==> src/rtl/shift_pkg.sv <==
// Shared definitions for the parameterised shift register: operation modes.
package shift_pkg;

   typedef enum logic [1:0] {
      HOLD = 2'b00,
      SHL  = 2'b01,
      SHR  = 2'b10,
      LOAD = 2'b11
   } mode_e;

endpackage

==> src/rtl/shift_bit_counter.sv <==
// Serialize-frame sequencer: counts WIDTH busy cycles, then pulses done once.
module shift_bit_counter #(
   parameter  int WIDTH = 8,
   localparam int CW    = (WIDTH > 1) ? $clog2(WIDTH) : 1
) (
   input  logic clk,
   input  logic reset,
   input  logic start,
   output logic busy,
   output logic done,
   output logic shift_en
);

   localparam logic [CW-1:0] CNT_MAX = CW'(WIDTH - 1);

   logic [CW-1:0] cnt_q, cnt_d;
   logic          busy_q, busy_d;
   logic          done_q, done_d;

   // Starts arriving while busy are dropped; the done cycle is idle, so a
   // held start restarts on the edge that ends it.
   always_comb begin
      busy_d = busy_q;
      done_d = 1'b0;
      cnt_d  = cnt_q;
      if (busy_q) begin
         if (cnt_q == CNT_MAX) begin
            busy_d = 1'b0;
            done_d = 1'b1;
            cnt_d  = '0;
         end else begin
            cnt_d = cnt_q + CW'(1);
         end
      end else if (start) begin
         busy_d = 1'b1;
         cnt_d  = '0;
      end
   end

   always_ff @(posedge clk or negedge reset) begin
      if (!reset) begin
         cnt_q  <= '0;
         busy_q <= 1'b0;
         done_q <= 1'b0;
      end else begin
         cnt_q  <= cnt_d;
         busy_q <= busy_d;
         done_q <= done_d;
      end
   end

   assign busy     = busy_q;
   assign done     = done_q;
   assign shift_en = busy_q && (cnt_q != CNT_MAX);

endmodule

==> src/rtl/param_shift_reg.sv <==
// Parameterised shift register with hold/shift/load modes and an MSB-first
// serializer frame started by a single-cycle start request.
module param_shift_reg
   import shift_pkg::*;
#(
   parameter int WIDTH = 8
) (
   input  logic             clk,
   input  logic             reset,
   input  logic [1:0]       mode,
   input  logic [WIDTH-1:0] par_in,
   input  logic             sin_lsb,
   input  logic             sin_msb,
   input  logic             start,
   output logic [WIDTH-1:0] par_out,
   output logic             sout_msb,
   output logic             sout_lsb,
   output logic             busy,
   output logic             done
);

   logic [WIDTH-1:0] q_q, q_d;
   logic             shift_en;

   shift_bit_counter #(.WIDTH(WIDTH)) u_cnt (
      .clk      (clk),
      .reset    (reset),
      .start    (start),
      .busy     (busy),
      .done     (done),
      .shift_en (shift_en)
   );

   // While a frame runs, mode and start have no effect on the datapath.
   always_comb begin
      q_d = q_q;
      if (busy) begin
         if (shift_en) q_d = {q_q[WIDTH-2:0], sin_lsb};
      end else if (start) begin
         q_d = par_in;
      end else begin
         case (mode_e'(mode))
            HOLD:    q_d = q_q;
            SHL:     q_d = {q_q[WIDTH-2:0], sin_lsb};
            SHR:     q_d = {sin_msb, q_q[WIDTH-1:1]};
            LOAD:    q_d = par_in;
            default: q_d = q_q;
         endcase
      end
   end

   always_ff @(posedge clk or negedge reset) begin
      if (!reset) q_q <= '0;
      else        q_q <= q_d;
   end

   assign par_out  = q_q;
   assign sout_msb = q_q[WIDTH-1];
   assign sout_lsb = q_q[0];

endmodule

==> config.mk <==
export PLATFORM = ihp-sg13g2
export DESIGN_NAME = param_shift_reg
export DESIGN_NICKNAME = d
export VERILOG_FILES = /design/src/rtl/shift_pkg.sv /design/src/rtl/shift_bit_counter.sv /design/src/rtl/param_shift_reg.sv
export SDC_FILE = /design/constraint.sdc
export NUM_CORES = 1
export LEC_CHECK = 0
export ABC_CLOCK_PERIOD_IN_PS = 850
export BUFFER_PORTS_ARGS = -buffer_cell sg13g2_buf_2
export CAP_MARGIN = 20
export CELL_PAD_IN_SITES_DETAIL_PLACEMENT = 1
export CELL_PAD_IN_SITES_GLOBAL_PLACEMENT = 2
export CORE_UTILIZATION = 28
export DETAILED_ROUTE_END_ITERATION = 7
export PLACE_DENSITY = 0.81
export SKIP_CTS_REPAIR_TIMING = 1
export SYNTH_ARGS = -nofsm -noshare
export SYNTH_HDL_FRONTEND = slang
export SYNTH_SLANG_ARGS = --single-unit
==> constraint.sdc <==
create_clock -name clk -period 0.85 [get_ports clk]
set_input_delay 0.085 -clock clk [delete_from_list [all_inputs] [get_ports clk]]
set_output_delay 0.085 -clock clk [all_outputs]
set_load 0.005 [all_outputs]
# --- Word level (Yosys, flattened, before mapping) ---
# Index checks and enable logic that the tools add are counted.
word_totals:
  reg_bits: 13
  latch_bits: 0
  ram_bits: 0
  mem_bits_ro: 0
  inputBits: 15
  out_inout_bits: 12
  n_memories: 0
classes:
  n_addsub: 1
  mul: 0
  div: 0
  order_cmp: 0
  n_eq_ne: 7
  shift: 0
  muxes: 12
  n_bitwise: 0
  reduce_logical: 4
op_table:
  columns: ["op", "count"]
  rows:
  - ["8-bit 2-to-1 mux", 3]
  - ["8-bit one-hot mux with 3 select lines", 1]
  - ["3-bit 2-to-1 mux", 3]
  - ["1-bit 2-to-1 mux", 5]
  - ["2-bit equality test, second input constant", 2]
  - ["3-bit by 1-bit adder with 3-bit output, second input constant", 1]
  - ["3-bit equality test, second input constant", 1]
  - ["3-bit by 2-bit inequality test with 1-bit output, second input constant", 1]
  - ["3-bit inequality test, second input constant", 1]
  - ["2-bit by 1-bit equality test with 1-bit output, second input constant", 1]
  - ["2-bit logical NOT", 1]
  - ["2-bit inequality test, second input constant", 1]
  - ["2-bit AND reduction", 1]
  - ["2-bit nonzero test", 1]
  - ["1-bit logical AND", 1]

# --- Longest topological paths before layout ---
# Gate-level depths: netlist of the first run.
depth:
  depth_word: 4
  depth_mapped: 7
  depth_no_buf: 4

# --- Modules after synthesis ---
# From an unflattened synthesis of the first run, not the netlist that was laid out.
unflattened:
  cells_unflattened: 94
  area_unflattened_um2: 1503.5
by_module_without_submodules:
  columns: ["mod", "n_inst", "cells_each", "area_per_inst_um2"]
  rows:
  - ["param_shift_reg", 1, 73, 1113.5]
  - ["shift_bit_counter", 1, 21, 390.1]

# --- Worst setup path before layout of the first run ---
# Ideal clock, no wire load.
synth_path:
  path_kind: "flip-flop to flip-flop"
  from: "reg u_cnt.busy_q, in the netlist u_cnt.busy"
  to: "reg q_q[1], in the netlist par_out[1]"
  t_arrival_ns: 0.789
  required_time_ns: 0.723
  slack_ns: -0.067
  stages_incl_launch_ff: 8
  synth_period_minus_slack_ns: 0.917
  cell_sequence: "dfrbpq_1 -> buf_8 -> and4_2 -> buf_8 -> or2_2 -> buf_8 -> a22oi_1 -> o21ai_1"
synth_via:
  elab_chain_len: 3
  elab_cells_between_ends: 5
  classes_between: "2 x eq/ne; 1 x mux; 2 x reduce/logical"
synth_rtl:
  columns: ["element", "line_no", "rtl"]
  rows:
  - ["from (decl)", "shift_bit_counter.sv:17", "logic busy_q, busy_d;"]
  - ["from (signal assigned)", "shift_bit_counter.sv:47", "busy_q <= busy_d;"]
  - ["1-bit logical AND", "shift_bit_counter.sv:54", "assign shift_en = busy_q && (cnt_q != CNT_MAX);"]
  - ["2-bit inequality test (no line)", null, null]
  - ["2-bit AND reduction (no line)", null, null]
  - ["to (signal assigned)", "param_shift_reg.sv:54", "else q_q <= q_d;"]
  - ["to (decl)", "param_shift_reg.sv:22", "logic [WIDTH-1:0] q_q, q_d;"]
# Parallel ways exist; a longest one is shown, timed or not.
# A chain may end at the register's enable or synchronous reset.

# --- Worst setup path in the final report of the first run ---
layout_path:
  from: "reg u_cnt.busy_q, in the netlist u_cnt.busy"
  to: "reg q_q[6], in the netlist par_out[6]"
# Same word-level chain as after synthesis.

==> results of run 1 <==
==> layout make-up <==
class	instances	area, sq um	share of cell area (%)
Sequential cell	13	639	37.7
Multi-Input combinational cell	53	543	32.0
Timing Repair Buffer	45	419	24.8
Inverter	11	59.9	3.54
Clock buffer	3	27.2	1.61
Clock inverter	1	5.44	0.322
==> how the worst max path moves through the flow <==
stage,to,slack (ns),start
4_1_cts,par_out[6]$_DFFE_PN0P_,-0.09,u_cnt.busy$_DFF_PN0_
5_1_grt,par_out[6]$_DFFE_PN0P_,-0.10,u_cnt.busy$_DFF_PN0_
2_1_floorplan,par_out[1]$_DFFE_PN0P_,-0.04,u_cnt.busy$_DFF_PN0_
3_3_place_gp,par_out[0]$_DFFE_PN0P_,0.003,u_cnt.cnt_q[2]$_DFFE_PN0P_
3_5_place_dp,par_out[6]$_DFFE_PN0P_,-0.06,u_cnt.busy$_DFF_PN0_
6_report,par_out[6]$_DFFE_PN0P_,-0.04,u_cnt.busy$_DFF_PN0_
==> registers in the layout, summed over array words and instances, names as in the netlist <==
signal       count
par_out          8
u_cnt.cnt_q      3
u_cnt.busy       1
u_cnt.done       1
==> routing by layer <==
metal | up-vias | wire length, um | GRT usage [%]
Metal5 | - | 0 | 0
Metal4 | 0 | 57 | 0
Metal3 | 14 | 1310 | 6.09
Metal2 | 320 | 1870 | 11.2
Metal1 | 380 | - | -
==> synth_stat cells <==
cell / count / area, sq um
inv_1: 11 / 59.9
and2_1: 2 / 18.1
buf_2: 1 / 9.07
nor2_1: 2 / 14.5
a22oi_1: 16 / 174
a21oi_1: 10 / 90.7
nor2b_1: 5 / 45.4
nor4_1: 1 / 10.9
xor2_1: 2 / 29.0
buf_8: 3 / 70.8
dfrbpq_1: 13 / 637
xnor2_1: 1 / 14.5
and4_2: 1 / 16.3
or2_1: 1 / 9.07
or2_2: 2 / 21.8
o21ai_1: 4 / 36.3
nand2_1: 6 / 43.5
buf_1: 2 / 14.5
==> power by group through the flow <==
stage	logic (uW)	clock network, uW	registers [uW]
final	1130	207	1420
after global routing	1280	232	1450
after CTS	1050	215	1430
after detailed placement	1050	0	1450
after global placement	1020	0	1430
after floorplan	638	0	1420
==> cell families after synthesis <==
kind of cell    Yosys count
compound gates           30
simple gates             20
buf+inv                  17
flops                    13
xor+xnor                  3
==> stage by stage <==
step                utilization [%]  power (uW)
floorplan                         -        2060
global placement               36.0        2450
detailed placement             36.0        2490
CTS                            36.7        2690
global route                   38.6        2970
finish                         38.6        2760
==> layout by cell type, fill, tap and decap left out, drive strengths merged <==
cell    instances
a22oi          16
nor2            2
xnor2           1
and2            2
o21ai           4
buf            48
nand2           6
xor2            2
nor2b           5
or2             3
nor4            1
dfrbpq         13
inv            12
and4            1
a21oi          10
==> worst max-delay path: cells and delay by family (launching register included) <==
kind            cells  cell delay [ns]
flops               1             0.24
compound gates      2             0.14
buf+inv             1             0.08
simple gates        2             0.30
==> metrics, run 1 <==
total number of vias=714; PwrDens=1630 mW/mm^2; count of cell types in the netlist=18; max-fanout violation count=0; Final Cycle Share=105%; Tot GR Track Use=4.15%; crit path DAT=0.93 ns; maximum capacitance violations=0; area share of and/or/nand/nor cells after synthesis=13.7%; Initial Util=30.0%; RSZ-0062 raised after global routing=yes; Placement Cell Area=0.00157 sq mm; WHS=0.112 ns; CTS tree=built; final worst path period need=0.890 ns; Hold Path End=par_out[4]$_DFFE_PN0P_; DR iter-0 viols=52; maximum clock rate=1.12 GHz; combinational group share of total power=41.0%; Reg2Reg Setup Slack=-0.04 ns; Die Wd=104 um; grt ovf=0; status=complete, but fails checks; Final Cell Area=0.00169 sq mm; pin count of the biggest net entering global routing=9; critical path's slowest cell=dfrbpq_2; VDD IR-drop max=9.82 mV; largest family of logic cells by synthesized area=compound AO/OA/AOI/OAI gates; Sink Count=13; setup TNS=-0.0795 ns; Worst slew margin=95.1%; failing checks=setup timing; Lkg Pwr=0.166 uW; Synth warnings=1; hold path startpoint=par_in[4]; final wirelength=3.24 mm; Worst EP required=0.89 ns; row cnt=17; clock root buffer=buf_2; Flop pwr share=51.5%; critical-path cell list=and4_2, or2_2, buf_8, a21oi_1, a22oi_1; Layout Cells excl Fill=126; Largest stage delay, worst path=0.24 ns; Setup crit end kind=flop; clock buffer count from CTS=3; r2r startpoint=u_cnt.busy$_DFF_PN0_; post-synthesis sequential area ratio=48.4%; vias in the first global route=765; setup violators final=6; post-DR vias/cell=5.67; post-synth design cell area=0.00132 sq mm; Worst Path Max Fanout=8; startpoint types=flop; Die Y=104 um; clock tree buffer depth=2; Net Switching=837 uW; P_int=1920 uW; Worst Tran Pin Value=0.122 ns; Tap Cells=0; HPWL after DPL=2.49 mm; ratio of cells with drive above 1 in the final layout=33.3%; Final Max Tran Viols=0; Reg clk slew, reported paths=0.08 ns; Hold Crit Class=in2reg; die area=0.0107 sq mm; reg2reg end=par_out[6]$_DFFE_PN0P_; Synth Register Bits=13; xor/xnor share of the synthesized area=3.31%; DR DRC count=0; IO buf count=26; Post-Place Cells=114; compound-gate portion of the synthesized area=22.9%; # diodes=0; sw frac=30.3%; Clock Power Share=7.5%; H-tree depth=1; Area growth syn-to-layout=28.7%; worst slack, placed=-0.0571 ns; core area=0.00438 sq mm; reg2reg path depth=5; wire per inst=25.7 um; mean post-synth cell area=15.8 sq um; ANT nets after route=0; Net Count, Synth=98; clock insertion delay at the later pin of the skew report=0.18 ns; PnR worst setup slack=-0.0402 ns; first-pass GRT wire length=4.88 mm; num ports=27; WS Path Type=reg2reg; filler instances=324; post-synthesis mux area share=0%; Final Skew=0.00657 ns; fin nets=142; final hold violation count=0; initial antenna violation count=0; Initial DRT Pass Iterations=4; placer congestion estimate=0.476; Mapped Cells=83; Hold Path Cell Cnt=3
Power figures use the tool's default switching activity.
==> inputs of run 2 (changes only) <==
--- a/config.mk
+++ b/config.mk
@@ -5,6 +5,7 @@
 export SDC_FILE = /design/constraint.sdc
 export NUM_CORES = 1
 export LEC_CHECK = 0
+export ABC_AREA = 0
 export ABC_CLOCK_PERIOD_IN_PS = 850
 export BUFFER_PORTS_ARGS = -buffer_cell sg13g2_buf_2
 export CAP_MARGIN = 20
@@ -12,7 +13,7 @@
 export CELL_PAD_IN_SITES_GLOBAL_PLACEMENT = 2
 export CORE_UTILIZATION = 28
 export DETAILED_ROUTE_END_ITERATION = 7
-export PLACE_DENSITY = 0.81
+export PLACE_DENSITY_LB_ADDON = 0.25
 export SKIP_CTS_REPAIR_TIMING = 1
 export SYNTH_ARGS = -nofsm -noshare
 export SYNTH_HDL_FRONTEND = slang
==> metrics, run 2 (synthesis gave the netlist of run 1 again) <==
pin count of the biggest net entering global routing=9; DR DRC count=0; vias in the first global route=777; Tot GR Track Use=4.34%; CTS tree=built; num ports=27; placer congestion estimate=0.489; fin nets=142; Tap Cells=0; grt ovf=0; filler instances=334; Lkg Pwr=0.164 uW; Post-Place Cells=119; max reg flops=8; Reg clk slew, reported paths=0.08 ns; multi-input logic area=535 sq um; Initial DRT Pass Iterations=4; most frequent cells in the layout=buf_2 (33), a22oi_1 (16), buf_1 (13); final wirelength=3.16 mm; Setup crit end kind=flop; ANT nets after route=0; Worst slew margin=89.3%; wire per inst=25.1 um; overall power=2710 uW; clock tree buffer depth=2; PnR worst setup slack=-0.0325 ns; maximum capacitance violations=0; core area=0.00438 sq mm; critical path's slowest cell=dfrbpq_2; Initial Util=30.0%; final worst path period need=0.883 ns; Hold Crit Class=in2reg; Final Max Tran Viols=0; Sink Count=13; clock root buffer=buf_2; worst slack, placed=-0.0147 ns; FF+latch area=639 sq um; DR iter-0 viols=27; Area growth syn-to-layout=27.7%; Die Y=104 um; post-DR vias/cell=5.68; Layout Cells excl Fill=126; VDD IR-drop max=11.3 mV; # diodes=0; post-layout util=38.4%; Final Cycle Share=104%; failing checks=setup timing; status=complete, but fails checks; clock buffer count from CTS=3; first-pass GRT wire length=5.05 mm; critical-path cell list=and4_2, or2_2, a22oi_1, o21ai_1; commonest non-fill, non-tap cell in the layout=buf_2; H-tree depth=1; HPWL after DPL=2.59 mm; Die Wd=104 um; max-fanout violation count=0; Worst EP required=0.90 ns; maximum clock rate=1.13 GHz; total number of vias=716; Worst Tran Pin Value=0.269 ns; RSZ-0062 raised after global routing=yes; startpoint types=flop; final hold violation count=0; setup violators final=8; ratio of cells with drive above 1 in the final layout=31.7%; Final Skew=0.00105 ns; clock insertion delay at the later pin of the skew report=0.17 ns; initial antenna violation count=0; Largest stage delay, worst path=0.25 ns; setup TNS=-0.193 ns; row cnt=17; WS Path Type=reg2reg; die area=0.0107 sq mm; Worst Path Max Fanout=8; IO buf count=26; crit path DAT=0.94 ns; PwrDens=1620 mW/mm^2
==> run 2: per-layer routing <==
| layer | global-route usage, % | vias up | wire length, um |
|---|---|---|---|
| Metal1 | - | 386 | - |
| Metal2 | 11.4 | 322 | 1690 |
| Metal3 | 6.56 | 8 | 1410 |
| Metal4 | 0 | 0 | 59 |
| Metal5 | 0 | - | 0 |
==> run 2: stage by stage <==
step	hold slack, ns	instance area (sq um)
final	0.111	1680
after global routing	0.0918	1680
after CTS	0.107	1610
after detailed placement	0.301	1580
after global placement	0.300	1580
after floorplan	0.182	1320
==> run 2: final timing paths <==
path / startpoint / slack [ns] / cells after the start / to
setup / recovery: u_cnt.busy$_DFF_PN0_ / -0.03 / 4 / par_out[1]$_DFFE_PN0P_
hold / removal: par_in[2] / 0.11 / 3 / par_out[2]$_DFFE_PN0P_
setup reg to reg: u_cnt.busy$_DFF_PN0_ / -0.03 / 4 / par_out[1]$_DFFE_PN0P_
hold reg to reg: par_out[4]$_DFFE_PN0P_ / 0.35 / 2 / par_out[4]$_DFFE_PN0P_
max in group asynchronous: reset / 0.50 / 2 / u_cnt.cnt_q[2]$_DFFE_PN0P_
min in group asynchronous: reset / 0.14 / 1 / par_out[0]$_DFFE_PN0P_
==> run 2: critical path: cells and delay by family (launching register included) <==
family          cells  cell delay [ns]
simple gates        2             0.36
compound gates      2             0.15
flops               1             0.25
==> run 2: cell type report <==
type / instances / area share (%)
sequential: 13 / 38.0
multi-input combinational: 53 / 31.9
timing repair buffer: 45 / 24.6
inverter: 11 / 3.56
clock buffer: 3 / 1.62
clock inverter: 1 / 0.324
==> run 2: power by group <==
group / internal, uW / total, uW / switching (uW)
clock: 74.7 / 203 / 128
sequential: 1270 / 1430 / 165
combinational: 565 / 1080 / 515
==> inputs of run 3 (changes only) <==
--- a/config.mk
+++ b/config.mk
@@ -5,13 +5,13 @@
 export SDC_FILE = /design/constraint.sdc
 export NUM_CORES = 1
 export LEC_CHECK = 0
-export ABC_AREA = 0
-export ABC_CLOCK_PERIOD_IN_PS = 850
+export ABC_AREA = 1
+export ABC_CLOCK_PERIOD_IN_PS = 900
 export BUFFER_PORTS_ARGS = -buffer_cell sg13g2_buf_2
 export CAP_MARGIN = 20
 export CELL_PAD_IN_SITES_DETAIL_PLACEMENT = 1
 export CELL_PAD_IN_SITES_GLOBAL_PLACEMENT = 2
-export CORE_UTILIZATION = 28
+export CORE_UTILIZATION = 31
 export DETAILED_ROUTE_END_ITERATION = 7
 export PLACE_DENSITY_LB_ADDON = 0.25
 export SKIP_CTS_REPAIR_TIMING = 1
==> constraint.sdc (replaced) <==
create_clock -name clk -period 0.9 [get_ports clk]
set_input_delay 0.09 -clock clk [delete_from_list [all_inputs] [get_ports clk]]
set_output_delay 0.09 -clock clk [all_outputs]
set_load 0.005 [all_outputs]
==> metrics, run 3 <==
PwrDens=1480 mW/mm^2; placer congestion estimate=0.471; count of cell types in the netlist=19; RSZ-0062 raised after global routing=yes; HPWL after DPL=2.80 mm; grt ovf=0; Lkg Pwr=0.169 uW; WL Metal4=37 um; clock buffer count from CTS=3; most frequent cells in the layout=buf_2 (31), nand2_1 (24), nor2_1 (19); Tot GR Track Use=4.73%; pin count of the biggest net entering global routing=9; maximum clock rate=1.15 GHz; clock root buffer=buf_2; Initial DRT Pass Iterations=4; Synth Register Bits=13; DRT Metal2 WL=2.00 mm; max reg flops=8; H-tree depth=1; final worst path period need=0.869 ns; commonest non-fill, non-tap cell in the layout=buf_2; setup TNS=0 ns; Worst Tran Pin Value=0.197 ns; startpoint types=flop; Hold Crit Class=in2reg; wire per inst=23.3 um; Synth top cells by count=nand2_1 (27), nor2_1 (22), dfrbpq_1 (13); routing usage on Metal4=0%; Metal2 GRT Util=12.5%; gr busiest metal=Metal2; post-synth design cell area=0.00150 sq mm; Metal3 GRT Util=7.08%; Final Max Tran Viols=0; hold path startpoint=par_in[3]; Metal3 wire len=1.51 mm; die area=0.0109 sq mm; initial antenna violation count=0; post-layout util=39.8%; Final Cycle Share=96.5%; Worst Path Max Fanout=7; post-synthesis sequential area ratio=42.4%; largest area contributor in the netlist=dfrbpq_1; clock insertion delay at the later pin of the skew report=0.18 ns; max-fanout violation count=0; total number of vias=795; Tap Cells=0; r2r startpoint=u_cnt.busy$_DFF_PN0_; dominant cells by area after synthesis=dfrbpq_1 (42%), nand2_1 (13%), nor2_1 (11%); DR DRC count=0; Synth warnings=1; Reg clk slew, reported paths=0.09 ns; VDD IR-drop max=6.22 mV; DR iter-0 viols=44; num ports=27; IO buf count=26; Layout Cells excl Fill=152; Post-Place Cells=146; Area growth syn-to-layout=24.8%; crit path DAT=0.95 ns; Synth Flop Type=dfrbpq_1; Die Wd=105 um; overall power=2770 uW; CP startpoint=u_cnt.busy$_DFF_PN0_; vias in the first global route=905; final hold violation count=0; clock tree buffer depth=2; setup violators final=0; Sink Count=13; ratio of cells with drive above 1 in the final layout=37.5%; final wirelength=3.54 mm; Initial Util=31.9%; core area=0.00470 sq mm; Mapped Cells=112; row cnt=18; Worst slew margin=92.1%; fin nets=168; maximum capacitance violations=0; status=finished, final reports clean; Net Count, Synth=127; mean post-synth cell area=13.4 sq um; Die Y=105 um; first-pass GRT wire length=5.59 mm; ANT nets after route=0; Worst EP required=0.98 ns; CTS tree=built; post-synth top area share=42.4%; post-DR vias/cell=5.23; Final Skew=0.00894 ns; filler instances=369; # diodes=0; count leader, synth=nand2_1; Setup crit end kind=flop; WS Path Type=reg2reg
run 3: cell count changes in the layout (fill, tap and decap cells not counted), sizes merged, moves of 3 or more:
| cell | delta |
|---|---|
| nand3 | +9 |
| or2 | -3 |
| a22oi | -16 |
| buf | -4 |
| nand2 | +25 |
| nor2 | +26 |
run 3: per-layer routing:
layer | part of all wire (%) | up-vias
Metal3 | 43 | 10
Metal2 | 56 | 348
Metal5 | 0 | -
Metal1 | - | 437
Metal4 | 1.0 | 0
run 3: logic make-up after synthesis:
| group | count (synthesis) | share of synthesized area (%) |
|---|---|---|
| AO/OA/AOI/OAI | 11 | 6.65 |
| flip-flops | 13 | 42.4 |
| buffers and inverters | 15 | 11.1 |
| AND/OR/NAND/NOR | 73 | 39.8 |
run 3: final cells by class:
class	count	area [sq um]	share of cell area, %
clock buffers	3	27.2	1.45
clock inverters	1	5.44	0.291
inverters	10	74.4	3.97
repair buffers	41	397	21.2
multi-input cells	84	729	39.0
flip-flops and latches	13	639	34.1
run 3: path summary, 6_finish.rpt:
| kind | endpoint | slack [ns] | cells past startpoint |
|---|---|---|---|
| min in group asynchronous | par_out[4]$_DFFE_PN0P_ | 0.13 | 1 |
| min | par_out[3]$_DFFE_PN0P_ | 0.09 | 3 |
| min reg2reg | u_cnt.cnt_q[0]$_DFFE_PN0P_ | 0.32 | 1 |
| max reg2reg | par_out[2]$_DFFE_PN0P_ | 0.03 | 9 |
| max | par_out[2]$_DFFE_PN0P_ | 0.03 | 9 |
| max in group asynchronous | u_cnt.cnt_q[2]$_DFFE_PN0P_ | 0.55 | 2 |
run 3: report_power, final:
group	total, uW	internal, uW	switching (uW)
logic	1190	575	612
clock network	201	70.8	130
registers	1380	1200	181
run 3: metrics by stage:
| stage | hold slack (ns) | worst slack (ns) | area (sq um) |
|---|---|---|---|
| 2_1_floorplan | 0.187 | 0.0369 | 1500 |
| 3_3_place_gp | 0.279 | 0.0514 | 1760 |
| 3_5_place_dp | 0.284 | 0.0108 | 1760 |
| 4_1_cts | 0.0819 | -0.00534 | 1790 |
| 5_1_grt | 0.0856 | -0.0419 | 1870 |
| 6_report | 0.0911 | 0.0315 | 1870 |
run 3: worst max-delay path, cell delays in order, from the launching register on:
cell and delay, ns:
dfrbpq_2 0.25, inv_8 0.04, nand2_2 0.05, nor2_2 0.03
nand2b_2 0.12, inv_4 0.06, buf_8 0.08, nand2_2 0.06
nor2_2 0.07, nor2_2 0.03
